===== src/rtl/calc_unit_arbiter_pkg.sv =====
// Shared definitions for the calculator-unit arbiter: operator codes,
// FSM state encoding and an operator legality helper.
package calc_pkg;

  localparam logic [2:0] OP_ADD = 3'b001;
  localparam logic [2:0] OP_SUB = 3'b010;
  localparam logic [2:0] OP_MUL = 3'b100;

  typedef enum logic [1:0] {
    IDLE  = 2'd0,
    ISSUE = 2'd1,
    WAIT  = 2'd2,
    RESP  = 2'd3
  } arb_state_t;

  // Only the three one-hot operator codes map to a unit.
  function automatic logic op_is_legal(input logic [2:0] op);
    logic legal;
    case (op)
      OP_ADD, OP_SUB, OP_MUL: legal = 1'b1;
      default:                legal = 1'b0;
    endcase
    return legal;
  endfunction

endpackage


===== src/rtl/calc_unit_arbiter_if.sv =====
// Request/response channel between the requesters and the arbiter.
// Per-requester fields are packed side by side, requester i in slice i.
interface calc_unit_arbiter_if #(
  parameter int NUM_REQ = 2,
  parameter int WIDTH   = 16
);
  logic [NUM_REQ-1:0]       req_valid;
  logic [NUM_REQ-1:0]       req_ready;
  logic [3*NUM_REQ-1:0]     req_op;
  logic [WIDTH*NUM_REQ-1:0] req_a;
  logic [WIDTH*NUM_REQ-1:0] req_b;
  logic [NUM_REQ-1:0]       rsp_valid;
  logic [NUM_REQ-1:0]       rsp_ready;
  logic [WIDTH-1:0]         rsp_data;
  logic                     rsp_error;

  // Requester side.
  modport master (
    output req_valid, req_op, req_a, req_b, rsp_ready,
    input  req_ready, rsp_valid, rsp_data, rsp_error
  );

  // Arbiter side.
  modport slave (
    input  req_valid, req_op, req_a, req_b, rsp_ready,
    output req_ready, rsp_valid, rsp_data, rsp_error
  );
endinterface


===== src/rtl/calc_unit_arbiter_rr_arbiter.sv =====
// Combinational round-robin picker: searches req starting just after
// last_grant and returns the first hit as one-hot grant plus its index.
module rr_arbiter #(
  parameter int NUM_REQ = 2
) (
  input  logic [NUM_REQ-1:0]         req,
  input  logic [$clog2(NUM_REQ)-1:0] last_grant,
  output logic [NUM_REQ-1:0]         grant,
  output logic [$clog2(NUM_REQ)-1:0] grant_idx
);
  localparam int IDX_W = $clog2(NUM_REQ);

  logic [IDX_W-1:0] cand_s;
  logic             found_s;

  // Rotating priority search; the first valid requester after last_grant wins.
  always_comb begin
    grant     = '0;
    grant_idx = '0;
    cand_s    = '0;
    found_s   = 1'b0;
    for (int off = 1; off <= NUM_REQ; off++) begin
      cand_s = IDX_W'((int'(last_grant) + off) % NUM_REQ);
      if (!found_s && req[cand_s]) begin
        grant[cand_s] = 1'b1;
        grant_idx     = cand_s;
        found_s       = 1'b1;
      end else begin
        found_s = found_s;
      end
    end
  end

endmodule


===== src/rtl/calc_unit_arbiter.sv =====
// Shares one adder/subtractor and one multiplier between NUM_REQ
// requesters. One operation in flight at a time; round-robin service;
// a unit that never finishes is abandoned after TIMEOUT_CYCLES.
module calc_unit_arbiter
  import calc_pkg::*;
#(
  parameter int NUM_REQ        = 2,
  parameter int WIDTH          = 16,
  parameter int TIMEOUT_CYCLES = 64
) (
  input  logic               clk,
  input  logic               RST,
  calc_unit_arbiter_if.slave bus,
  output logic [WIDTH-1:0]   add_in1,
  output logic [WIDTH-1:0]   add_in2,
  output logic               add_sub,
  output logic               add_start,
  input  logic               add_finish,
  input  logic [WIDTH-1:0]   add_out,
  output logic [WIDTH-1:0]   mul_in1,
  output logic [WIDTH-1:0]   mul_in2,
  output logic               mul_start,
  input  logic               mul_finish,
  input  logic [WIDTH-1:0]   mul_out,
  output logic               busy
);
  localparam int IDX_W = $clog2(NUM_REQ);
  localparam int TMR_W = $clog2(TIMEOUT_CYCLES) + 1;

  arb_state_t         state_q, state_d;
  logic [2:0]         op_q, op_d;
  logic [WIDTH-1:0]   a_q, a_d, b_q, b_d;
  logic [IDX_W-1:0]   id_q, id_d;
  logic [IDX_W-1:0]   last_grant_q, last_grant_d;
  logic [TMR_W-1:0]   timer_q, timer_d;
  logic [WIDTH-1:0]   data_q, data_d;
  logic               err_q, err_d;
  logic [NUM_REQ-1:0] rsp_valid_q, rsp_valid_d;
  logic               add_start_q, add_start_d;
  logic               mul_start_q, mul_start_d;
  logic               add_sub_q, add_sub_d;
  logic               busy_q, busy_d;

  logic [NUM_REQ-1:0] grant_s;
  logic [IDX_W-1:0]   grant_idx_s;
  logic               accept_s;
  logic [2:0]         sel_op_s;
  logic [WIDTH-1:0]   sel_a_s, sel_b_s;
  logic               fin_s;
  logic [WIDTH-1:0]   unit_res_s;
  logic [TMR_W-1:0]   timer_inc_s;

  rr_arbiter #(.NUM_REQ(NUM_REQ)) u_rr (
    .req        (bus.req_valid),
    .last_grant (last_grant_q),
    .grant      (grant_s),
    .grant_idx  (grant_idx_s)
  );

  // Grants are only offered while idle; the handshake happens on valid&ready.
  assign bus.req_ready = (state_q == IDLE) ? grant_s : '0;
  assign accept_s      = (state_q == IDLE) && (|grant_s);

  // Mux the granted requester's operator and operands out of the packed buses.
  always_comb begin
    sel_op_s = 3'b000;
    sel_a_s  = '0;
    sel_b_s  = '0;
    for (int i = 0; i < NUM_REQ; i++) begin
      if (grant_idx_s == IDX_W'(i)) begin
        sel_op_s = bus.req_op[i*3 +: 3];
        sel_a_s  = bus.req_a[i*WIDTH +: WIDTH];
        sel_b_s  = bus.req_b[i*WIDTH +: WIDTH];
      end else begin
        sel_op_s = sel_op_s;
      end
    end
  end

  // Only the dispatched unit's finish and result are of interest.
  always_comb begin
    if (op_q == OP_MUL) begin
      fin_s      = mul_finish;
      unit_res_s = mul_out;
    end else begin
      fin_s      = add_finish;
      unit_res_s = add_out;
    end
  end

  assign timer_inc_s = timer_q + TMR_W'(1);

  // Transaction FSM: accept, issue a start pulse, wait for finish or timeout, respond.
  always_comb begin
    state_d      = state_q;
    op_d         = op_q;
    a_d          = a_q;
    b_d          = b_q;
    id_d         = id_q;
    last_grant_d = last_grant_q;
    timer_d      = timer_q;
    data_d       = data_q;
    err_d        = err_q;
    rsp_valid_d  = rsp_valid_q;
    add_start_d  = 1'b0;
    mul_start_d  = 1'b0;
    add_sub_d    = add_sub_q;
    case (state_q)
      IDLE: begin
        if (accept_s) begin
          op_d = sel_op_s;
          a_d  = sel_a_s;
          b_d  = sel_b_s;
          id_d = grant_idx_s;
          if (op_is_legal(sel_op_s)) begin
            state_d     = ISSUE;
            add_start_d = (sel_op_s != OP_MUL);
            mul_start_d = (sel_op_s == OP_MUL);
            add_sub_d   = sel_op_s[1];
          end else begin
            // Illegal operator goes straight to an error response.
            state_d     = RESP;
            data_d      = '0;
            err_d       = 1'b1;
            rsp_valid_d = grant_s;
          end
        end else begin
          state_d = IDLE;
        end
      end
      ISSUE: begin
        state_d = WAIT;
        timer_d = '0;
      end
      WAIT: begin
        timer_d = timer_inc_s;
        if (fin_s) begin
          // A finish coinciding with the timeout still counts as success.
          state_d           = RESP;
          data_d            = unit_res_s;
          err_d             = 1'b0;
          rsp_valid_d       = '0;
          rsp_valid_d[id_q] = 1'b1;
        end else if (timer_inc_s == TMR_W'(TIMEOUT_CYCLES - 1)) begin
          state_d           = RESP;
          data_d            = '0;
          err_d             = 1'b1;
          rsp_valid_d       = '0;
          rsp_valid_d[id_q] = 1'b1;
        end else begin
          state_d = WAIT;
        end
      end
      RESP: begin
        if (bus.rsp_ready[id_q]) begin
          state_d      = IDLE;
          rsp_valid_d  = '0;
          last_grant_d = id_q;
        end else begin
          state_d = RESP;
        end
      end
      default: begin
        state_d     = IDLE;
        rsp_valid_d = '0;
      end
    endcase
    busy_d = (state_d != IDLE);
  end

  // State and output registers with synchronous reset.
  always_ff @(posedge clk) begin
    if (RST) begin
      state_q      <= IDLE;
      op_q         <= 3'b000;
      a_q          <= '0;
      b_q          <= '0;
      id_q         <= '0;
      last_grant_q <= IDX_W'(NUM_REQ - 1);
      timer_q      <= '0;
      data_q       <= '0;
      err_q        <= 1'b0;
      rsp_valid_q  <= '0;
      add_start_q  <= 1'b0;
      mul_start_q  <= 1'b0;
      add_sub_q    <= 1'b0;
      busy_q       <= 1'b0;
    end else begin
      state_q      <= state_d;
      op_q         <= op_d;
      a_q          <= a_d;
      b_q          <= b_d;
      id_q         <= id_d;
      last_grant_q <= last_grant_d;
      timer_q      <= timer_d;
      data_q       <= data_d;
      err_q        <= err_d;
      rsp_valid_q  <= rsp_valid_d;
      add_start_q  <= add_start_d;
      mul_start_q  <= mul_start_d;
      add_sub_q    <= add_sub_d;
      busy_q       <= busy_d;
    end
  end

  // Operands come from the latched request and hold until the next accept.
  assign add_in1       = a_q;
  assign add_in2       = b_q;
  assign mul_in1       = a_q;
  assign mul_in2       = b_q;
  assign add_sub       = add_sub_q;
  assign add_start     = add_start_q;
  assign mul_start     = mul_start_q;
  assign busy          = busy_q;
  assign bus.rsp_valid = rsp_valid_q;
  assign bus.rsp_data  = data_q;
  assign bus.rsp_error = err_q;

endmodule

===== src/flat_wrapper.sv =====
// flat-port wrapper written by rule: the top's interface ports become plain ports
module calc_unit_arbiter_flat import calc_pkg::*;
#(
  parameter int NUM_REQ        = 2,
  parameter int WIDTH          = 16,
  parameter int TIMEOUT_CYCLES = 64
)
  (clk, RST, add_in1, add_in2, add_sub, add_start, add_finish, add_out, mul_in1, mul_in2, mul_start, mul_finish, mul_out, busy, bus_req_valid, bus_req_op, bus_req_a, bus_req_b, bus_rsp_ready, bus_req_ready, bus_rsp_valid, bus_rsp_data, bus_rsp_error);
  calc_unit_arbiter_if #(.NUM_REQ(NUM_REQ), .WIDTH(WIDTH)) bus_i ();
  input  logic clk;
  input  logic RST;
  output logic [WIDTH-1:0] add_in1;
  output logic [WIDTH-1:0] add_in2;
  output logic add_sub;
  output logic add_start;
  input  logic add_finish;
  input  logic [WIDTH-1:0] add_out;
  output logic [WIDTH-1:0] mul_in1;
  output logic [WIDTH-1:0] mul_in2;
  output logic mul_start;
  input  logic mul_finish;
  input  logic [WIDTH-1:0] mul_out;
  output logic busy;
  input wire logic [$bits(bus_i.req_valid)-1:0] bus_req_valid;
  input wire logic [$bits(bus_i.req_op)-1:0] bus_req_op;
  input wire logic [$bits(bus_i.req_a)-1:0] bus_req_a;
  input wire logic [$bits(bus_i.req_b)-1:0] bus_req_b;
  input wire logic [$bits(bus_i.rsp_ready)-1:0] bus_rsp_ready;
  output wire logic [$bits(bus_i.req_ready)-1:0] bus_req_ready;
  output wire logic [$bits(bus_i.rsp_valid)-1:0] bus_rsp_valid;
  output wire logic [$bits(bus_i.rsp_data)-1:0] bus_rsp_data;
  output wire logic [$bits(bus_i.rsp_error)-1:0] bus_rsp_error;
  assign bus_i.req_valid = bus_req_valid;
  assign bus_i.req_op = bus_req_op;
  assign bus_i.req_a = bus_req_a;
  assign bus_i.req_b = bus_req_b;
  assign bus_i.rsp_ready = bus_rsp_ready;
  assign bus_req_ready = bus_i.req_ready;
  assign bus_rsp_valid = bus_i.rsp_valid;
  assign bus_rsp_data = bus_i.rsp_data;
  assign bus_rsp_error = bus_i.rsp_error;
  calc_unit_arbiter #(.NUM_REQ(NUM_REQ), .WIDTH(WIDTH), .TIMEOUT_CYCLES(TIMEOUT_CYCLES)) u_core (.clk(clk), .RST(RST), .bus(bus_i), .add_in1(add_in1), .add_in2(add_in2), .add_sub(add_sub), .add_start(add_start), .add_finish(add_finish), .add_out(add_out), .mul_in1(mul_in1), .mul_in2(mul_in2), .mul_start(mul_start), .mul_finish(mul_finish), .mul_out(mul_out), .busy(busy));
endmodule

===== config.mk =====
export PLATFORM = asap7
export DESIGN_NAME = calc_unit_arbiter_flat
export DESIGN_NICKNAME = d
export VERILOG_FILES = /design/src/rtl/calc_unit_arbiter_pkg.sv /design/src/rtl/calc_unit_arbiter_if.sv /design/src/rtl/calc_unit_arbiter_rr_arbiter.sv /design/src/rtl/calc_unit_arbiter.sv /design/src/flat_wrapper.sv
export SDC_FILE = /design/constraint.sdc
export NUM_CORES = 1
export LEC_CHECK = 0
export BUFFER_PORTS_ARGS = -buffer_cell BUFx2_ASAP7_75t_R
export CORE_MARGIN = 1
export CORE_UTILIZATION = 45
export CORNER = WC
export CTS_CLUSTER_SIZE = 25
export DETAILED_ROUTE_END_ITERATION = 7
export PLACE_DENSITY = 0.76
export SLEW_MARGIN = 20
export SYNTH_ARGS = -nofsm -noshare
export SYNTH_HDL_FRONTEND = slang
export SYNTH_SLANG_ARGS = --single-unit

===== constraint.sdc =====
# times in ps, capacitances in fF
create_clock -name clk -period 1180 [get_ports clk]
set_input_delay 59 -clock clk [delete_from_list [all_inputs] [get_ports clk]]
set_output_delay 59 -clock clk [all_outputs]
set_load 2 [all_outputs]

===== asap7_excerpts/config.mk =====
# From asap7/config.mk (excerpt)
# A value set with ?= is a default, which the design's own settings replace.
export DONT_USE_CELLS          = *x1p*_ASAP7* *xp*_ASAP7*
export DONT_USE_CELLS          += SDF* ICG*
export MIN_ROUTING_LAYER       ?= M2
export MIN_CLK_ROUTING_LAYER   ?= M4
export MAX_ROUTING_LAYER       ?= M7

===== asap7_excerpts/tech.lef =====
# From asap7/lef/asap7_tech_1x_201209.lef (excerpt)
LAYER M1
  TYPE ROUTING ;
  DIRECTION VERTICAL ;
  PITCH 0.036 ;
  WIDTH 0.018 ;
END M1
LAYER M2
  TYPE ROUTING ;
  DIRECTION HORIZONTAL ;
  WIDTH 0.018 ;
  PITCH 0.045 0.036 ;
END M2
LAYER M3
  TYPE ROUTING ;
  DIRECTION VERTICAL ;
  PITCH 0.036 ;
  WIDTH 0.018 ;
END M3
LAYER M4
  TYPE ROUTING ;
  DIRECTION HORIZONTAL ;
  PITCH 0.048 ;
  WIDTH 0.024 ;
END M4
LAYER M5
  TYPE ROUTING ;
  DIRECTION VERTICAL ;
  PITCH 0.048 ;
  WIDTH 0.024 ;
END M5
LAYER M6
  TYPE ROUTING ;
  DIRECTION HORIZONTAL ;
  PITCH 0.064 ;
  WIDTH 0.032 ;
END M6
LAYER M7
  TYPE ROUTING ;
  DIRECTION VERTICAL ;
  PITCH 0.064 ;
  WIDTH 0.032 ;
  TYPE ROUTING ;
  DIRECTION VERTICAL ;
END M7
# From asap7/lef/asap7sc7p5t_28_R_1x_220121a.lef (excerpt)
SITE asap7sc7p5t
  CLASS CORE ;
  SIZE 0.054 BY 0.270 ;
END asap7sc7p5t

===== asap7_excerpts/setRC.tcl =====
# From asap7/setRC.tcl (excerpt)
# Resistance in kohm and capacitance in fF, per um of wire. Final timing uses extracted values instead.
set_layer_rc -layer M2 -resistance 4.62311E-02 -capacitance 1.84542E-01
set_layer_rc -layer M3 -resistance 3.63251E-02 -capacitance 1.53955E-01
set_layer_rc -layer M4 -resistance 2.03083E-02 -capacitance 1.89434E-01
set_layer_rc -layer M5 -resistance 1.93005E-02 -capacitance 1.71593E-01
set_layer_rc -layer M6 -resistance 1.18619E-02 -capacitance 1.76146E-01
set_layer_rc -layer M7 -resistance 1.25311E-02 -capacitance 1.47030E-01
set_wire_rc -signal -resistance 3.23151E-02 -capacitance 1.73323E-01
set_wire_rc -clock -resistance 5.13971E-02 -capacitance 1.44549E-01

===== asap7_excerpts/cells.lib =====
/* Excerpt of the cell library that the flow read, with its values unchanged. Cells: for some kinds
   of gate, the type with the most total area after synthesis of the first run. It also covers part
   of the worst setup path after layout of the first run. Some of that path's arcs have their delay
   table, with only the index points near the path's slews and loads. Of an arc's conditions, only
   those that set its delay on the path are kept. The other tables are samples, cut to their first
   index points. All files have the units and conditions of the first. Other cells, attributes and
   tables are omitted. */
/* asap7/lib/NLDM/asap7sc7p5t_AO_RVT_SS_nldm_211120.lib.gz */
library (asap7sc7p5t_AO_RVT_SS_nldm_211120) {
  delay_model : table_lookup;
  capacitive_load_unit (1,ff);
  leakage_power_unit : "1pW";
  time_unit : "1ps";
  voltage_unit : "1V";
  nom_temperature : 100;
  nom_voltage : 0.63;
  operating_conditions (PVT_0P63V_100C) {
    process : 1;
    temperature : 100;
    voltage : 0.63;
  }
  lu_table_template (delay_template_7x7_x1) {
    variable_1 : input_net_transition;
    variable_2 : total_output_net_capacitance;
  }
  cell (AO21x2_ASAP7_75t_R) {
    area : 0.10206;
    pin (Y) {
      direction : output;
      function : "(A1 * A2) + (B)";
      timing () {
        related_pin : "A1";
        timing_sense : positive_unate;
        timing_type : combinational;
        cell_rise (delay_template_7x7_x1) {
          index_1 ("20, 40");
          index_2 ("11.52, 23.04, 46.08, 92.16");
          values ( \
            "67.8361, 104.932, 178.773, 326.321", \
            "72.6841, 109.788, 183.658, 331.183" \
          );
        }
      }
      timing () {
        related_pin : "A2";
        timing_sense : positive_unate;
        timing_type : combinational;
        cell_rise (delay_template_7x7_x1) {
          index_1 ("80, 160, 320");
          index_2 ("2.88, 5.76");
          values ( \
            "56.0026, 66.2054", \
            "69.4848, 80.0407", \
            "88.4968, 99.2418" \
          );
        }
      }
    }
    pin (A1) {
      direction : input;
      capacitance : 0.514953;
      rise_capacitance : 0.514953;
      fall_capacitance : 0.508024;
    }
    pin (A2) {
      direction : input;
      capacitance : 0.529686;
      rise_capacitance : 0.529686;
      fall_capacitance : 0.529582;
    }
    pin (B) {
      direction : input;
      capacitance : 0.530288;
      rise_capacitance : 0.526534;
      fall_capacitance : 0.530288;
    }
  }
  cell (AO32x1_ASAP7_75t_R) {
    area : 0.11664;
    pin (Y) {
      direction : output;
      function : "(A1 * A2 * A3) + (B1 * B2)";
      timing () {
        related_pin : "A3";
        timing_sense : positive_unate;
        timing_type : combinational;
        when : "(A1 * A2 * B1 * !B2)";
        cell_rise (delay_template_7x7_x1) {
          index_1 ("80, 160");
          index_2 ("0.72, 1.44, 2.88");
          values ( \
            "46.6712, 52.7477, 63.2249", \
            "55.6351, 61.9372, 72.7572" \
          );
        }
      }
    }
    pin (A1) {
      direction : input;
      capacitance : 0.466978;
      rise_capacitance : 0.464106;
      fall_capacitance : 0.466978;
    }
    pin (A2) {
      direction : input;
      capacitance : 0.382854;
      rise_capacitance : 0.382854;
      fall_capacitance : 0.380172;
    }
    pin (A3) {
      direction : input;
      capacitance : 0.431154;
      rise_capacitance : 0.431154;
      fall_capacitance : 0.427334;
    }
    pin (B1) {
      direction : input;
      capacitance : 0.415392;
      rise_capacitance : 0.415392;
      fall_capacitance : 0.415157;
    }
    pin (B2) {
      direction : input;
      capacitance : 0.373094;
      rise_capacitance : 0.373094;
      fall_capacitance : 0.368904;
    }
  }
}
/* asap7/lib/NLDM/asap7sc7p5t_INVBUF_RVT_SS_nldm_220122.lib.gz */
library (asap7sc7p5t_INVBUF_RVT_SS_nldm_211120) {
  lu_table_template (delay_template_7x7_x1) {
    variable_1 : input_net_transition;
    variable_2 : total_output_net_capacitance;
  }
  power_lut_template (power_template_7x7_x1) {
    variable_1 : input_transition_time;
    variable_2 : total_output_net_capacitance;
  }
  cell (BUFx2_ASAP7_75t_R) {
    area : 0.0729;
    leakage_power () {
      value : 1885.9;
    }
    pin (Y) {
      direction : output;
      function : "A";
      internal_power () {
        related_pin : "A";
        rise_power (power_template_7x7_x1) {
          index_1 ("5, 10");
          index_2 ("1.44, 2.88");
          values ( \
            "0.136934, 0.143171", \
            "0.135041, 0.141069" \
          );
        }
      }
    }
    pin (A) {
      direction : input;
      capacitance : 0.5065;
      rise_capacitance : 0.5065;
      fall_capacitance : 0.506375;
    }
  }
  cell (INVx2_ASAP7_75t_R) {
    area : 0.05832;
    pin (Y) {
      direction : output;
      function : "!A";
      timing () {
        related_pin : "A";
        timing_sense : negative_unate;
        timing_type : combinational;
        cell_rise (delay_template_7x7_x1) {
          index_1 ("20, 40, 80, 160");
          index_2 ("1.44, 2.88");
          values ( \
            "14.43, 19.3887", \
            "19.1038, 26.0429", \
            "25.2373, 34.8508", \
            "33.0349, 46.119" \
          );
        }
      }
    }
    pin (A) {
      direction : input;
      capacitance : 1.10936;
      rise_capacitance : 1.10936;
      fall_capacitance : 1.10765;
    }
  }
}
/* asap7/lib/NLDM/asap7sc7p5t_SEQ_RVT_SS_nldm_220123.lib */
library (asap7sc7p5t_SEQ_RVT_SS_nldm_220123) {
  lu_table_template (delay_template_7x7) {
    variable_1 : input_net_transition;
    variable_2 : total_output_net_capacitance;
  }
  power_lut_template (passive_power_template_7x1) {
    variable_1 : input_transition_time;
  }
  cell (DFFHQNx1_ASAP7_75t_R) {
    area : 0.2916;
    leakage_power () {
      value : 3148.24;
    }
    pin (QN) {
      direction : output;
      function : "IQN";
      timing () {
        related_pin : "CLK";
        timing_sense : non_unate;
        timing_type : rising_edge;
        cell_fall (delay_template_7x7) {
          index_1 ("20, 40, 80");
          index_2 ("2.88, 5.76");
          values ( \
            "95.7604, 114.813", \
            "102.591, 121.647", \
            "113.216, 132.27" \
          );
        }
      }
    }
    pin (CLK) {
      direction : input;
      capacitance : 0.446638;
      rise_capacitance : 0.446567;
      fall_capacitance : 0.446638;
      internal_power () {
        when : "(!D * !QN)";
        fall_power (passive_power_template_7x1) {
          index_1 ("5, 10");
          values ( \
            "0.451302, 0.449199" \
          );
        }
      }
    }
    pin (D) {
      direction : input;
      capacitance : 0.524726;
      rise_capacitance : 0.524726;
      fall_capacitance : 0.518657;
    }
    ff (IQN,IQNN) {
      clocked_on : "CLK";
      next_state : "!D";
    }
  }
}
/* asap7/lib/NLDM/asap7sc7p5t_SIMPLE_RVT_SS_nldm_211120.lib.gz */
library (asap7sc7p5t_SIMPLE_RVT_SS_nldm_211120) {
  lu_table_template (delay_template_7x7_x1) {
    variable_1 : input_net_transition;
    variable_2 : total_output_net_capacitance;
  }
  cell (AND2x2_ASAP7_75t_R) {
    area : 0.08748;
    leakage_power () {
      value : 2258.46;
    }
    pin (Y) {
      direction : output;
      function : "(A * B)";
    }
    pin (A) {
      direction : input;
      capacitance : 0.447496;
      rise_capacitance : 0.447496;
      fall_capacitance : 0.437154;
    }
    pin (B) {
      direction : input;
      capacitance : 0.490388;
      rise_capacitance : 0.489888;
      fall_capacitance : 0.490388;
    }
  }
  cell (AND4x2_ASAP7_75t_R) {
    area : 0.11664;
    pin (Y) {
      direction : output;
      function : "(A * B * C * D)";
      timing () {
        related_pin : "B";
        timing_sense : positive_unate;
        timing_type : combinational;
        cell_rise (delay_template_7x7_x1) {
          index_1 ("20, 40, 80");
          index_2 ("2.88, 5.76, 11.52");
          values ( \
            "60.9657, 73.0195, 93.6572", \
            "65.751, 77.7386, 98.3469", \
            "75.0341, 87.1622, 107.83" \
          );
        }
      }
    }
    pin (A) {
      direction : input;
      capacitance : 0.551918;
      rise_capacitance : 0.551509;
      fall_capacitance : 0.551918;
    }
    pin (B) {
      direction : input;
      capacitance : 0.510145;
      rise_capacitance : 0.510145;
      fall_capacitance : 0.500609;
    }
    pin (C) {
      direction : input;
      capacitance : 0.506516;
      rise_capacitance : 0.506516;
      fall_capacitance : 0.496073;
    }
    pin (D) {
      direction : input;
      capacitance : 0.524189;
      rise_capacitance : 0.524189;
      fall_capacitance : 0.512559;
    }
  }
  cell (OR3x2_ASAP7_75t_R) {
    area : 0.10206;
    pin (Y) {
      direction : output;
      function : "(A) + (B) + (C)";
      timing () {
        related_pin : "A";
        timing_sense : positive_unate;
        timing_type : combinational;
        cell_rise (delay_template_7x7_x1) {
          index_1 ("20, 40, 80, 160");
          index_2 ("2.88, 5.76, 11.52");
          values ( \
            "32.49, 42.0591, 60.6913", \
            "39.0598, 48.6059, 67.2614", \
            "48.1096, 57.8241, 76.5615", \
            "60.5465, 70.3357, 89.0603" \
          );
        }
      }
    }
    pin (A) {
      direction : input;
      capacitance : 0.54974;
      rise_capacitance : 0.54974;
      fall_capacitance : 0.548778;
    }
    pin (B) {
      direction : input;
      capacitance : 0.50876;
      rise_capacitance : 0.501622;
      fall_capacitance : 0.50876;
    }
    pin (C) {
      direction : input;
      capacitance : 0.538296;
      rise_capacitance : 0.529822;
      fall_capacitance : 0.538296;
    }
  }
}

======== Cells and area after synthesis of the first run, for the excerpt's cell types ========
cells by type
  cell                           number  total area (µm²)
  DFFHQNx1                       69      20.120
  BUFx2                          98      7.144
  AND2x2                         58      5.074
  AO32x1                         18      2.100
  AND4x2                         2       0.233
  INVx2                          4       0.233
  AO21x2                         1       0.102
  OR3x2                          1       0.102
  types not in the excerpt (24)  288     25.340
  total                          539     60.449

======== Cell delays on the worst setup path of the routed design of the first run ========
Loads are pin plus wire capacitance. Wire resistance can move a delay away from a plain table lookup.
start of the path
  kind .................................... register -> register
  clock arrival at the launching flip-flop .. 90.5 ps
arcs
  cell      pins     transitions  input wire delay (ps)  input transition (ps)  fanout  output load (fF)  cell delay (ps)
  DFFHQNx1  CLK->QN  rise->fall   0.0                    36.9                   6       4.25              110.5
  INVx2     A->Y     fall->rise   0.2                    70.2                   3       1.92              26.7
  AO21x2    A1->Y    rise->rise   0.1                    32.7                   38      26.99             115.5
  AO21x2    A2->Y    rise->rise   3.5                    212.9                  4       3.32              77.2
  AND4x2    B->Y     rise->rise   0.4                    37.3                   5       4.56              72.0
  OR3x2     A->Y     rise->rise   0.3                    50.3                   17      11.15             66.5
  AO32x1    A3->Y    rise->rise   3.9                    90.1                   1       0.73              47.9
at the end point
  arrival time ............................ 615.3 ps
  data required time ...................... 1,249.2 ps
  slack ................................... 633.9 ps

==> out/summary.md, run 1 <==
### Status
• complete, no violations — outcome

### Critical path
• 6 — logic depth of the worst register-to-register path
• AO21x2_ASAP7_75t_R — Top cell by count, worst path
• 38 — Crit Path Max Fanout
• AO21x2_ASAP7_75t_R — highest-delay cell along the critical path
• register — Worst setup SP type
• u_core.last_grant_q$_SDFFE_PP1P_ — startpoint of the most critical register-to-register path
• INVx2 > AO21x2 > AO21x2 > AND4x2 > OR3x2 > AO32x1 — cell-by-cell listing of the critical path
• register to register — Worst Path Class, Setup
• 634 ps — Register-to-Register Setup Slack
• 615 ps — critical path data arrival time
• u_core.bus.rsp_data[8]$_SDFFE_PP0P_ — endpoint of the most critical register-to-register path
• 116 ps — delay contributed by the slowest stage of the critical path
• 1249 ps — required time of the worst setup path
• register — Crit. End Element

### Clock tree
• 91 ps — clock insertion delay at the later pin of the skew report
• 0 — total of hold buffers inserted after clock tree synthesis
• 9 — cts bufs inserted
• 69 — number of sinks driven by the clock tree
• 0 — post-CTS setup repair buffer count
• built — clock tree from TritonCTS
• 37 ps — clock slew at reported path FFs
• 3 — H-tree level count
• BUFx4_ASAP7_75t_R — CTS Root Buffer Type
• 0 — post-CTS sizing
• 2 — largest buffer count on any clock path

### Floorplan
• 13.6 um — height of the die
• 13.6 um — Die Width
• 42 — floorplan row count
• 185 um^2 — area enclosed by the die boundary
• 199 — number of ports placed on the die boundary
• 46.1% — Initial Utilization
• 131 um^2 — placeable core region

### Timing
• no — setup repair after global routing missed its margin
• 0 — total of endpoints with negative setup slack in the final report
• 0 ps — Total Neg Setup Slack
• 0 — number of max-slew violations in the final report
• 5.84 ps — Max Clock Skew
• 546 ps — minimum clock period
• 1830 MHz — achievable clock frequency
• 46.3% — period utilisation layout
• 0 — Fin. Hold Viols
• 29.7% — Slew Limit Headroom
• 225 ps — slew at the pin with the worst max-slew slack

### Logic synthesis
• 539 — gate count after technology mapping
• 69 — FF+latch count, synth
• 1 — Yosys warnings
• 33.3% — share of the yosys chip area belonging to registers
• 60.4 um^2 — Post-Synthesis Cell Area
• 649 — number of nets produced by synthesis
• 0.112 um^2 — average cell area after synthesis
• DFFHQNx1_ASAP7_75t_R — top_reg_cell synth
• 0% — proportion of register bits with asynchronous set or reset after synthesis
• 32 — synth unique cells

### Global route
• 3.74% — M4 layer usage reported by global route
• 17.0% — M3 Track Usage GR
• 2.08 mm — wire length of the first global-routing pass
• 59 — pin count of the biggest net entering global routing
• 0 — Congestion Overflow GR
• 8.62% — GRT Resource Usage Total
• M2 — busiest layer in global routing
• 4745 — number of global-route vias before repair
• 17.5% — GR Util M2

### Cells and area
• 19.8% — post-synthesis to final-layout area growth
• 729 — count of fill cells added during filler insertion
• 52.8% — share of post-route cells with drive strength above 1
• 753 — number of nets in the finished design
• 0 — diodes inserted

### Detailed routing
• 0 — number of nets with antenna violations after routing
• 4769 — via count
• 4 — TritonRoute pass-1 iters
• 6.52 — average via count per standard cell
• 1.85 um — wire length per cell after detailed routing
• 0 — number of remaining DRC errors
• 1.35 mm — overall routed net length
• 149 — initial drt markers

### Worst hold path
• 3 — hold path depth
• u_core.mul_start$_SDFF_PP0_ — Worst Hold Path EP
• primary input to register — worst hold path class
• bus_req_op[0] — startpoint of the worst hold path

### Power
• 22.6% — Clk pwr share
• 41.3% — proportion of power drawn by combinational gates
• 221 uW — Pwr Total
• 144 uW — design internal power
• 0.921 uW — standby leakage power
• 75.4 uW — Switch Pwr
• 36.2% — register share of total power
• 870 uV — IR drop worst, VDD
• 3050 nW/um^2 — total power density per cell area
• 34.2% — switching part of the total power

### Placed design
• 1.04 mm — Final HPWL DP
• 198 — number of buffer cells added on primary ports
• 0.561 — final weighted congestion in routability-driven placement

### Job
• 0 — maxcap violations

## how the worst max path moves through the flow
stage | start | to | slack [ps] | depth (start not counted)
after floorplan | u_core.last_grant_q$_SDFFE_PP1P_ | u_core.bus.rsp_data[10]$_SDFFE_PP0P_ | 722 | 9
after global placement | u_core.last_grant_q$_SDFFE_PP1P_ | u_core.bus.rsp_data[8]$_SDFFE_PP0P_ | 645 | 6
after detailed placement | u_core.last_grant_q$_SDFFE_PP1P_ | u_core.bus.rsp_data[0]$_SDFFE_PP0P_ | 642 | 6
after CTS | u_core.last_grant_q$_SDFFE_PP1P_ | u_core.bus.rsp_data[5]$_SDFFE_PP0P_ | 635 | 6
after global routing | u_core.last_grant_q$_SDFFE_PP1P_ | u_core.bus.rsp_data[5]$_SDFFE_PP0P_ | 619 | 6
final | u_core.last_grant_q$_SDFFE_PP1P_ | u_core.bus.rsp_data[8]$_SDFFE_PP0P_ | 634 | 6
## area by class of cell
type                            instances  area, um^2  area share, %
Tap cell                               84        2.45           3.38
Clock buffer                           12        2.00           2.76
Inverter                               74        3.31           4.57
Sequential cell                        69        20.1           27.8
Timing Repair Buffer                  203        15.5           21.3
Multi-Input combinational cell        286        28.7           39.7
Clock inverter                          4       0.379          0.523
## synth_stat cells (3+ instances only)
master / count / area [um^2]
AOI21x1_ASAP7_75t_R: 8 / 0.933
AO21x1_ASAP7_75t_R: 56 / 4.90
XNOR2x2_ASAP7_75t_R: 3 / 0.481
BUFx2_ASAP7_75t_R: 98 / 7.14
NAND2x1_ASAP7_75t_R: 44 / 3.85
OAI21x1_ASAP7_75t_R: 3 / 0.350
AO32x1_ASAP7_75t_R: 18 / 2.10
OR3x1_ASAP7_75t_R: 8 / 0.700
OA211x2_ASAP7_75t_R: 41 / 4.78
AND2x2_ASAP7_75t_R: 58 / 5.07
AND3x1_ASAP7_75t_R: 5 / 0.437
AOI221x1_ASAP7_75t_R: 3 / 0.612
OA21x2_ASAP7_75t_R: 8 / 0.816
DFFHQNx1_ASAP7_75t_R: 69 / 20.1
INVx2_ASAP7_75t_R: 4 / 0.233
OR4x1_ASAP7_75t_R: 6 / 0.612
NOR2x1_ASAP7_75t_R: 9 / 0.787
BUFx3_ASAP7_75t_R: 10 / 0.875
INVx1_ASAP7_75t_R: 70 / 3.06
## kinds of logic (layout without fill, tap and decap cells)
family,after synthesis,in the layout,share of synthesized area [%]
simple gates,139,139,20.9
buf+inv,184,293,19.2
compound gates,144,144,25.8
flops,69,69,33.3
xor+xnor,3,3,0.796
## worst max-delay path: cells and delay by family (launching register included)
family          cells  cell delay [ps]
compound gates      3              241
buf+inv             1               27
simple gates        2              138
flops               1              111
## flip-flops by register name, indices dropped and copies added, names as in the netlist
signal	cells
u_core.timer_q	7
u_core.add_in1	16
u_core.add_start	1
u_core.bus.rsp_data	16
u_core.bus.rsp_error	1
u_core.add_in2	16
u_core.add_sub	1
u_core.bus.rsp_valid	2
u_core.mul_start	1
u_core.busy	1
u_core.id_q	1
u_core.state_q	2
u_core.op_q	3
u_core.last_grant_q	1
## layer usage
metal	share of wire (%)	wire length, um
M7	0	0
M6	0	0
M5	7.4	100
M4	12	159
M3	45	615
M2	35	477
## stage by stage
step                      setup WS (ps)  hold slack [ps]  std cells  util (%)  area (um^2)
after floorplan                     722             81.3        539         -         60.4
after global placement              645             91.8        712      52.8         69.1
after detailed placement            642             90.7        712      52.8         69.1
after CTS                           635             11.8        728      54.6         71.5
after global routing                619             11.4        732      55.3         72.4
final                               634             15.9        732      55.3         72.4
## power groups by stage
stage / clock (uW) / sequential (uW) / combinational (uW)
floorplan: 0 / 80.1 / 79.5
global placement: 0 / 82.0 / 88.0
detailed placement: 0 / 82.0 / 89.2
CTS: 50.3 / 79.8 / 89.6
global route: 52.4 / 80.4 / 95.6
finish: 49.8 / 79.8 / 91.1
## layout by cell type, fill, tap and decap left out, drive strengths merged
cell type,instances
AO22,1
OR4,6
AO221,2
OAI21,3
AO21,57
OR2,1
DFFHQN,69
OA21,8
AOI221,3
OR5,1
AND2,58
AND4,4
NAND3,1
AOI21,8
XNOR2,3
OA211,41
OR3,9
NOR3,1
AO32,18
INV,78
BUF,215
NOR2,9
OA31,1
NAND2,44
AND3,5
AOI211,2
Power figures use the tool's default switching activity.
==> run 2, diff against run 1 <==
--- a/config.mk
+++ b/config.mk
@@ -5,6 +5,7 @@
 export SDC_FILE = /design/constraint.sdc
 export NUM_CORES = 1
 export LEC_CHECK = 0
+export ABC_AREA = 1
 export BUFFER_PORTS_ARGS = -buffer_cell BUFx2_ASAP7_75t_R
 export CORE_MARGIN = 1
 export CORE_UTILIZATION = 45
==> constraint.sdc (replaced) <==
# times in ps, capacitances in fF
create_clock -name clk -period 530 [get_ports clk]
set_input_delay 26.5 -clock clk [delete_from_list [all_inputs] [get_ports clk]]
set_output_delay 26.5 -clock clk [all_outputs]
set_load 2 [all_outputs]
==> run 2 against run 1 <==
Sequential power up 100%. Largest cell class unchanged. Synthesized cell count up 0.19%. Core utilization up 5.2 points. Combinational power up 120%. Critical endpoint is now u_core.add_in2[3]$_SDFFE_PP0P_. Via count up 8.5%.
==> out/summary.md, run 2 <==
### Clock tree
• built — clock tree from TritonCTS
• BUFx4_ASAP7_75t_R — CTS Root Buffer Type
• 69 — number of sinks driven by the clock tree, unchanged
• 35 ps — clock slew at reported path FFs, about the same
• 9 — cts bufs inserted, unchanged
• 0 — post-CTS sizing, unchanged
• 91 ps — clock insertion delay at the later pin of the skew report, about the same
• 3 — H-tree level count, unchanged
• 2 — largest buffer count on any clock path, unchanged

### Timing
• 0 — Fin. Hold Viols, unchanged
• 0 — total of endpoints with negative setup slack in the final report, unchanged
• 0 ps — Total Neg Setup Slack, unchanged
• 3.59 ps — worst hold margin, -12.3 ps
• 0 — number of max-slew violations in the final report, unchanged
• 2030 MHz — achievable clock frequency, +11%
• 36.2 ps — final critical-path setup slack, -598 ps
• no — setup repair after global routing missed its margin
• 208 ps — slew at the pin with the worst max-slew slack, -16.7 ps
• 35.0% — Slew Limit Headroom, +5.2 points
• 494 ps — minimum clock period, -52.4 ps
• 93.2% — period utilisation layout, +47 points
• 6.70 ps — Max Clock Skew, +0.853 ps

### Power
• 289 uW — design internal power, +100%
• 35.9% — register share of total power, -0.3 points
• 44.9% — proportion of power drawn by combinational gates, +3.6 points
• 19.3% — Clk pwr share, -3.3 points
• 1.01 uW — standby leakage power, +9.4%
• 156 uW — Switch Pwr, +110%
• 5630 nW/um^2 — total power density per cell area, +85%
• 1850 uV — IR drop worst, VDD, +110%
• 34.9% — switching part of the total power, +0.71 points

### Floorplan
• 13.6 um — height of the die, +0.14%
• 185 um^2 — area enclosed by the die boundary, +0.28%
• 131 um^2 — placeable core region, unchanged
• 46.3% — Initial Utilization, +0.16 points
• 13.6 um — Die Width, +0.14%
• 199 — number of ports placed on the die boundary, unchanged
• 42 — floorplan row count, unchanged

### Logic synthesis
• 33.2% — share of the yosys chip area belonging to registers, -0.11 points
• 1 — Yosys warnings, unchanged
• 60.7 um^2 — Post-Synthesis Cell Area, +0.34%
• 650 — number of nets produced by synthesis, +0.15%
• INVx1_ASAP7_75t_R (85), DFFHQNx1_ASAP7_75t_R (69), OA21x2_ASAP7_75t_R (68), AND2x2_ASAP7_75t_R (62), BUFx2_ASAP7_75t_R (57) — cell types with the highest counts after synthesis
• 28 — synth unique cells, -13%
• 33.2% — area share of the largest cell type after synthesis, -0.11 points
• DFFHQNx1_ASAP7_75t_R (33%), OA21x2_ASAP7_75t_R (11%), AND2x2_ASAP7_75t_R (8.9%), AO21x1_ASAP7_75t_R (8.1%), BUFx2_ASAP7_75t_R (6.9%) — top post-synthesis cells by area
• 69 — FF+latch count, synth, unchanged
• INVx1_ASAP7_75t_R — cell with the most instances after synthesis
• 540 — gate count after technology mapping, +0.19%
• 0% — proportion of register bits with asynchronous set or reset after synthesis, unchanged
• DFFHQNx1_ASAP7_75t_R — largest area contributor in the synthesized netlist
• DFFHQNx1_ASAP7_75t_R — top_reg_cell synth
• 0.112 um^2 — average cell area after synthesis, +0.15%

### Detailed routing
• 1.73 um — wire length per cell after detailed routing, -6.5%
• 0 — number of nets with antenna violations after routing, unchanged
• 1.44 mm — overall routed net length, +6.5%
• 6.20 — average via count per standard cell, -4.8%
• 103 — initial drt markers, -31%
• 0 — number of remaining DRC errors, unchanged
• 5173 — via count, +8.5%
• 2 — TritonRoute pass-1 iters, -2

### Placed design
• 1.10 mm — Final HPWL DP, +6.1%
• 198 — number of buffer cells added on primary ports, unchanged
• 0.556 — final weighted congestion in routability-driven placement, -0.98%
• 73.7 um^2 — Placed Instance Area, +6.6%
• 33.8 ps — Post-Place Worst Slack, -608 ps

### Critical path
• INVx1 > OR4x1 > AND2x4 > INVx2 > BUFx3 > OA21x2 > OA21x2 — cell-by-cell listing of the critical path
• u_core.state_q[1]$_SDFF_PP0_ — CP startpoint
• OA21x2_ASAP7_75t_R — Top cell by count, worst path
• register — Crit. End Element
• 599 ps — required time of the worst setup path, -650 ps
• 3 — crit path buf inv count, +2
• register — Worst setup SP type
• 16 — Crit Path Max Fanout, -58%
• 7 — number of cells on the critical path, +1
• 111 ps — delay contributed by the slowest stage of the critical path, -5 ps
• 36 ps — Register-to-Register Setup Slack, -598 ps
• 7 — logic depth of the worst register-to-register path, +1
• buffers and inverters — category of cells accounting for the largest share of critical-path delay
• DFFHQNx1_ASAP7_75t_R — highest-delay cell along the critical path
• u_core.add_in2[3]$_SDFFE_PP0P_ — endpoint of the most critical register-to-register path
• register to register — Worst Path Class, Setup
• u_core.add_in2[3]$_SDFFE_PP0P_ — Worst Setup EP
• u_core.state_q[1]$_SDFF_PP0_ — startpoint of the most critical register-to-register path
• 563 ps — critical path data arrival time, -52 ps

### Job
• 0 — maxcap violations, unchanged

### Global route
• 5176 — number of global-route vias before repair, +9.1%
• 46 — pin count of the biggest net entering global routing, -22%
• 9.48% — GRT Resource Usage Total, +0.86 points
• 2.24 mm — wire length of the first global-routing pass, +7.8%
• 0 — Congestion Overflow GR, unchanged

### Cells and area
• 701 — count of fill cells added during filler insertion, -3.8%
• 30.6% — post-synthesis to final-layout area growth
• BUFx2_ASAP7_75t_R (251), INVx1_ASAP7_75t_R (83), DFFHQNx1_ASAP7_75t_R (69) — commonest non-fill, non-tap cells in the layout
• 31.6 um^2 — combined area of the multi-input logic cells, +10%
• 855 — number of nets in the finished design, +14%
• 0 — diodes inserted, unchanged
• 79.2 um^2 — Finished Cell Area, +9.3%
• 56.3% — share of post-route cells with drive strength above 1, +3.5 points
• BUFx2_ASAP7_75t_R — most frequent standard cell in the layout excluding fill and tap cells
• 20.1 um^2 — area used by sequential logic in the layout, unchanged

### Status
• complete, no violations — outcome

### Worst hold path
• primary input to register — worst hold path class

run 2: cell types whose count changed after synthesis, sizes merged, moves of 6 or more:
| cell | before | now |
|---|---|---|
| OA21 | 8 | 68 |
| AOI21 | 8 | 26 |
| OAI21 | 3 | 32 |
| OR3 | 9 | 3 |
| BUF | 110 | 64 |
| OA211 | 41 | 3 |
| INV | 74 | 89 |
| AO32 | 18 | 1 |
| NAND2 | 44 | 33 |
run 2: kinds of logic (layout without fill, tap and decap cells):
logic type / count (synthesis) / after routing / share of synthesized area, %
compound gates: 189 / 189 / 32.1
buf+inv: 153 / 363 / 14.7
simple gates: 126 / 126 / 19.2
flops: 69 / 69 / 33.2
xor+xnor: 3 / 3 / 0.817
run 2: power groups by stage:
stage	clock (uW)	sequential, uW	combinational (uW)
final	85.9	160	200
after global routing	91.4	161	210
after global placement	0	165	192
after detailed placement	0	165	194
after floorplan	0	164	155
after CTS	87.3	160	198
run 2: how the worst min path moves through the flow:
stage / from / to / slack, ps / cells after the start
final: bus_req_op[4] / u_core.add_sub$_SDFFE_PP0P_ / 4 / 5
after global routing: bus_req_b[20] / u_core.add_in2[4]$_SDFFE_PP0P_ / 0.3 / 3
after CTS: bus_req_b[29] / u_core.add_in2[13]$_SDFFE_PP0P_ / 0.1 / 3
after detailed placement: u_core.bus.rsp_error$_SDFFE_PP0P_ / u_core.bus.rsp_error$_SDFFE_PP0P_ / 78 / 1
after global placement: u_core.bus.rsp_error$_SDFFE_PP0P_ / u_core.bus.rsp_error$_SDFFE_PP0P_ / 78 / 1
after floorplan: bus_req_op[4] / u_core.add_sub$_SDFFE_PP0P_ / 66 / 4
run 2: area by class of cell:
| cell class | count | area share, % |
|---|---|---|
| multi-input cells | 318 | 39.9 |
| flip-flops and latches | 69 | 25.4 |
| repair buffers | 258 | 24.3 |
| inverters | 89 | 5.02 |
| well taps | 84 | 3.09 |
| clock buffers | 14 | 2.06 |
| clock inverters | 2 | 0.184 |
run 2: per-stage QoR:
step	power, uW	cells	util (%)
after global routing	462	834	60.4
final	446	834	60.4
after global placement	356	771	56.2
after CTS	446	827	59.8
after detailed placement	359	771	56.2
after floorplan	319	540	-
run 2: worst register-to-register path, stage by stage, from the launching register on:
cell                  delay (ps)
DFFHQNx1_ASAP7_75t_R         111
INVx1_ASAP7_75t_R             47
OR4x1_ASAP7_75t_R             75
AND2x4_ASAP7_75t_R            50
INVx2_ASAP7_75t_R             56
BUFx3_ASAP7_75t_R             61
OA21x2_ASAP7_75t_R            41
OA21x2_ASAP7_75t_R            31
run 2: routing by layer:
layer / share of wire (%) / track usage [%] / up-vias / wire length (um)
M3: 47 / 19.0 / 306 / 683
M7: 0 / 0 / - / 0
M1: - / - / 2097 / -
M2: 34 / 18.4 / 2612 / 483
M5: 9.7 / 6.19 / 2 / 140
M4: 9.3 / 3.08 / 154 / 134
M6: 0 / 0 / 2 / 0
run 2: repair_timing:
action / CTS / global route
hold buffers: 40 / 4
setup buffers: 0 / 1
endpoints found under the setup margin: 0 / 3
hold endpoints to repair: 40 / 9
==> run 3, diff against run 2 <==
--- a/config.mk
+++ b/config.mk
@@ -5,11 +5,11 @@
 export SDC_FILE = /design/constraint.sdc
 export NUM_CORES = 1
 export LEC_CHECK = 0
-export ABC_AREA = 1
 export BUFFER_PORTS_ARGS = -buffer_cell BUFx2_ASAP7_75t_R
 export CORE_MARGIN = 1
 export CORE_UTILIZATION = 45
 export CORNER = WC
+export CTS_BUF_LIST = BUFx16f_ASAP7_75t_R
 export CTS_CLUSTER_SIZE = 25
 export DETAILED_ROUTE_END_ITERATION = 7
 export PLACE_DENSITY = 0.76
==> run 3 against run 2 <==
Final cell count decreased by 12%. Design area down 7.9%. Clock skew is 2.8 ps lower. Register-to-register slack better by 49 ps. Hold slack improved by 14 ps. Non-clock buffer count shrank 52. Critical path type unchanged. Largest power group unchanged.
==> out/summary.md, run 3 (synthesis gave the netlist of run 1 again) <==
### Detailed routing
• 6.47 — average via count per standard cell, +4.3%
• 0 — number of remaining DRC errors, unchanged
• 433 um — M2 Routed Length, -10%
• 4 — TritonRoute pass-1 iters, +2
• 178 um — Routed M4 length, +33%
• 1.76 um — wire length per cell after detailed routing, +1.8%
• 573 um — detailed-routed wire length on M3, -16%
• 95 — initial drt markers, -7.8%
• 1.29 mm — overall routed net length, -10%
• 4747 — via count, -8.2%
• 0 — number of nets with antenna violations after routing, unchanged

### Floorplan
• 185 um^2 — area enclosed by the die boundary, -0.28%
• 131 um^2 — placeable core region, unchanged
• 42 — floorplan row count, unchanged
• 199 — number of ports placed on the die boundary, unchanged
• 46.1% — Initial Utilization, -0.16 points
• 13.6 um — height of the die, -0.14%
• 13.6 um — Die Width, -0.14%

### Global route
• 69 — pin count of the biggest net entering global routing, +50%
• 4710 — number of global-route vias before repair, -9.0%
• 8.41% — GRT Resource Usage Total, -1.1 points
• 0 — Congestion Overflow GR, unchanged
• 2.02 mm — wire length of the first global-routing pass, -9.7%

### Power
• 32.5% — switching part of the total power, -2.4 points
• 34.0% — register share of total power, -1.9 points
• 0.933 uW — standby leakage power, -7.3%
• 27.3% — Clk pwr share, +8.0 points
• 38.7% — proportion of power drawn by combinational gates, -6.2 points
• 7140 nW/um^2 — total power density per cell area, +27%
• 2540 uV — IR drop worst, VDD, +37%
• 351 uW — design internal power, +21%
• 169 uW — Switch Pwr, +8.9%

### Worst hold path
• primary input to register — worst hold path class
• 3 — hold path depth, -2
• bus_req_op[0] — startpoint of the worst hold path
• u_core.mul_start$_SDFF_PP0_ — Worst Hold Path EP

### Placed design
• 0.567 — final weighted congestion in routability-driven placement, +2.1%
• 1.01 mm — Final HPWL DP, -8.2%
• 78.3 ps — Post-Place Worst Slack, +44.5 ps
• 719 — total instance count after detailed placement, -6.7%
• 198 — number of buffer cells added on primary ports, unchanged

### Timing
• 444 ps — minimum clock period, -49.5 ps
• no — setup repair after global routing missed its margin
• 0 — Fin. Hold Viols, unchanged
• 180 ps — slew at the pin with the worst max-slew slack, -27.7 ps
• 85.7 ps — final critical-path setup slack, +49.5 ps
• 0 — number of max-slew violations in the final report, unchanged
• 0 — total of endpoints with negative setup slack in the final report, unchanged
• 43.6% — Slew Limit Headroom, +8.7 points
• 3.93 ps — Max Clock Skew, -2.77 ps
• 0 ps — Total Neg Setup Slack, unchanged
• 2250 MHz — achievable clock frequency, +11%
• 83.8% — period utilisation layout, -9.3 points

### Cells and area
• 702 — count of fill cells added during filler insertion, +0.14%
• BUFx2_ASAP7_75t_R (203), INVx1_ASAP7_75t_R (73), DFFHQNx1_ASAP7_75t_R (69) — commonest non-fill, non-tap cells in the layout
• 0 — diodes inserted, unchanged
• 756 — number of nets in the finished design, -12%
• 55.7% — fraction of the core area covered by cells at the end of the flow, -4.8 points
• BUFx2_ASAP7_75t_R — most frequent standard cell in the layout excluding fill and tap cells
• 52.3% — share of post-route cells with drive strength above 1, -4.0 points
• 734 — post-route non-filler standard cell count, -12%
• 20.6% — post-synthesis to final-layout area growth

### Clock tree
• 0 — total of hold buffers inserted after clock tree synthesis, -100%
• BUFx16f_ASAP7_75t_R — CTS Root Buffer Type
• 0 — post-CTS sizing, unchanged
• 3 — H-tree level count, unchanged
• built — clock tree from TritonCTS
• 0 — post-CTS setup repair buffer count, unchanged
• 69 — number of sinks driven by the clock tree, unchanged
• 64 ps — clock insertion delay at the later pin of the skew report, -27 ps
• 9 — cts bufs inserted, unchanged
• 2 — largest buffer count on any clock path, unchanged
• 14 ps — clock slew at reported path FFs, -21 ps

### Critical path
• 33 — Crit Path Max Fanout, +17
• 569 ps — required time of the worst setup path, -30 ps
• register to register — Worst Path Class, Setup
• u_core.last_grant_q$_SDFFE_PP1P_ — startpoint of the most critical register-to-register path
• register — Worst setup SP type
• u_core.add_sub$_SDFFE_PP0P_ — endpoint of the most critical register-to-register path
• 484 ps — critical path data arrival time, -79 ps
• 7 — logic depth of the worst register-to-register path, unchanged
• register — Crit. End Element
• u_core.last_grant_q$_SDFFE_PP1P_ — CP startpoint
• 86 ps — Register-to-Register Setup Slack, +49 ps

### Status
• complete, no violations — outcome

### Job
• 0 — maxcap violations, unchanged

-- run 3: changes by cell type in the layout (fill, tap and decap cells not counted), sizes merged, moves of 17 or more --
cell   delta
OA21     -60
AO32     +17
AOI21    -18
BUF      -57
OA211    +38
OAI21    -29
-- run 3: worst max path at each step --
stage                                                 endpoint  slack [ps]  cells after the start
after global routing               u_core.add_sub$_SDFFE_PP0P_          67                      7
final                              u_core.add_sub$_SDFFE_PP0P_          86                      7
after floorplan           u_core.bus.rsp_data[10]$_SDFFE_PP0P_          72                      9
after global placement             u_core.add_sub$_SDFFE_PP0P_          91                      7
after CTS                          u_core.add_sub$_SDFFE_PP0P_          80                      7
after detailed placement           u_core.add_sub$_SDFFE_PP0P_          78                      7
-- run 3: worst max-delay path, stage by stage (launching register included) --
cell,delay (ps)
DFFHQNx1_ASAP7_75t_R,101
INVx2_ASAP7_75t_R,25
AO21x2_ASAP7_75t_R,49
BUFx2_ASAP7_75t_R,98
AO21x1_ASAP7_75t_R,73
NAND2x1_ASAP7_75t_R,19
AO21x1_ASAP7_75t_R,35
AOI21x1_ASAP7_75t_R,19
-- run 3: power groups by stage --
| stage | clock, uW | sequential (uW) | combinational (uW) |
|---|---|---|---|
| after floorplan | 0 | 178 | 176 |
| after global placement | 0 | 180 | 200 |
| after detailed placement | 0 | 180 | 202 |
| after CTS | 144 | 177 | 203 |
| after global routing | 148 | 179 | 212 |
| final | 142 | 177 | 202 |
-- run 3: layout make-up --
cell class / instances / area (um^2) / area share (%)
multi-input combinational: 286 / 28.7 / 39.4
sequential: 69 / 20.1 / 27.6
timing repair buffer: 206 / 15.1 / 20.7
inverter: 74 / 3.31 / 4.54
clock buffer: 9 / 2.89 / 3.96
tap: 84 / 2.45 / 3.36
clock inverter: 6 / 0.306 / 0.420
-- run 3: stage by stage --
| step | total power [uW] | hold WS [ps] | instance area, um^2 |
|---|---|---|---|
| 2_1_floorplan | 354 | 48.8 | 60.4 |
| 3_3_place_gp | 379 | 80.1 | 69.7 |
| 3_5_place_dp | 382 | 82.9 | 69.7 |
| 4_1_cts | 524 | 13.9 | 72.9 |
| 5_1_grt | 539 | 13.0 | 72.9 |
| 6_report | 521 | 17.2 | 72.9 |
-- run 3: metal layers --
metal | vias to the layer above | share of wire, % | GRT usage (%)
M5 | 0 | 8.2 | 4.48
M4 | 109 | 14 | 4.33
M7 | - | 0 | 0
M2 | 2378 | 34 | 16.6
M1 | 1922 | - | -
M3 | 338 | 44 | 16.1
M6 | 0 | 0 | 0
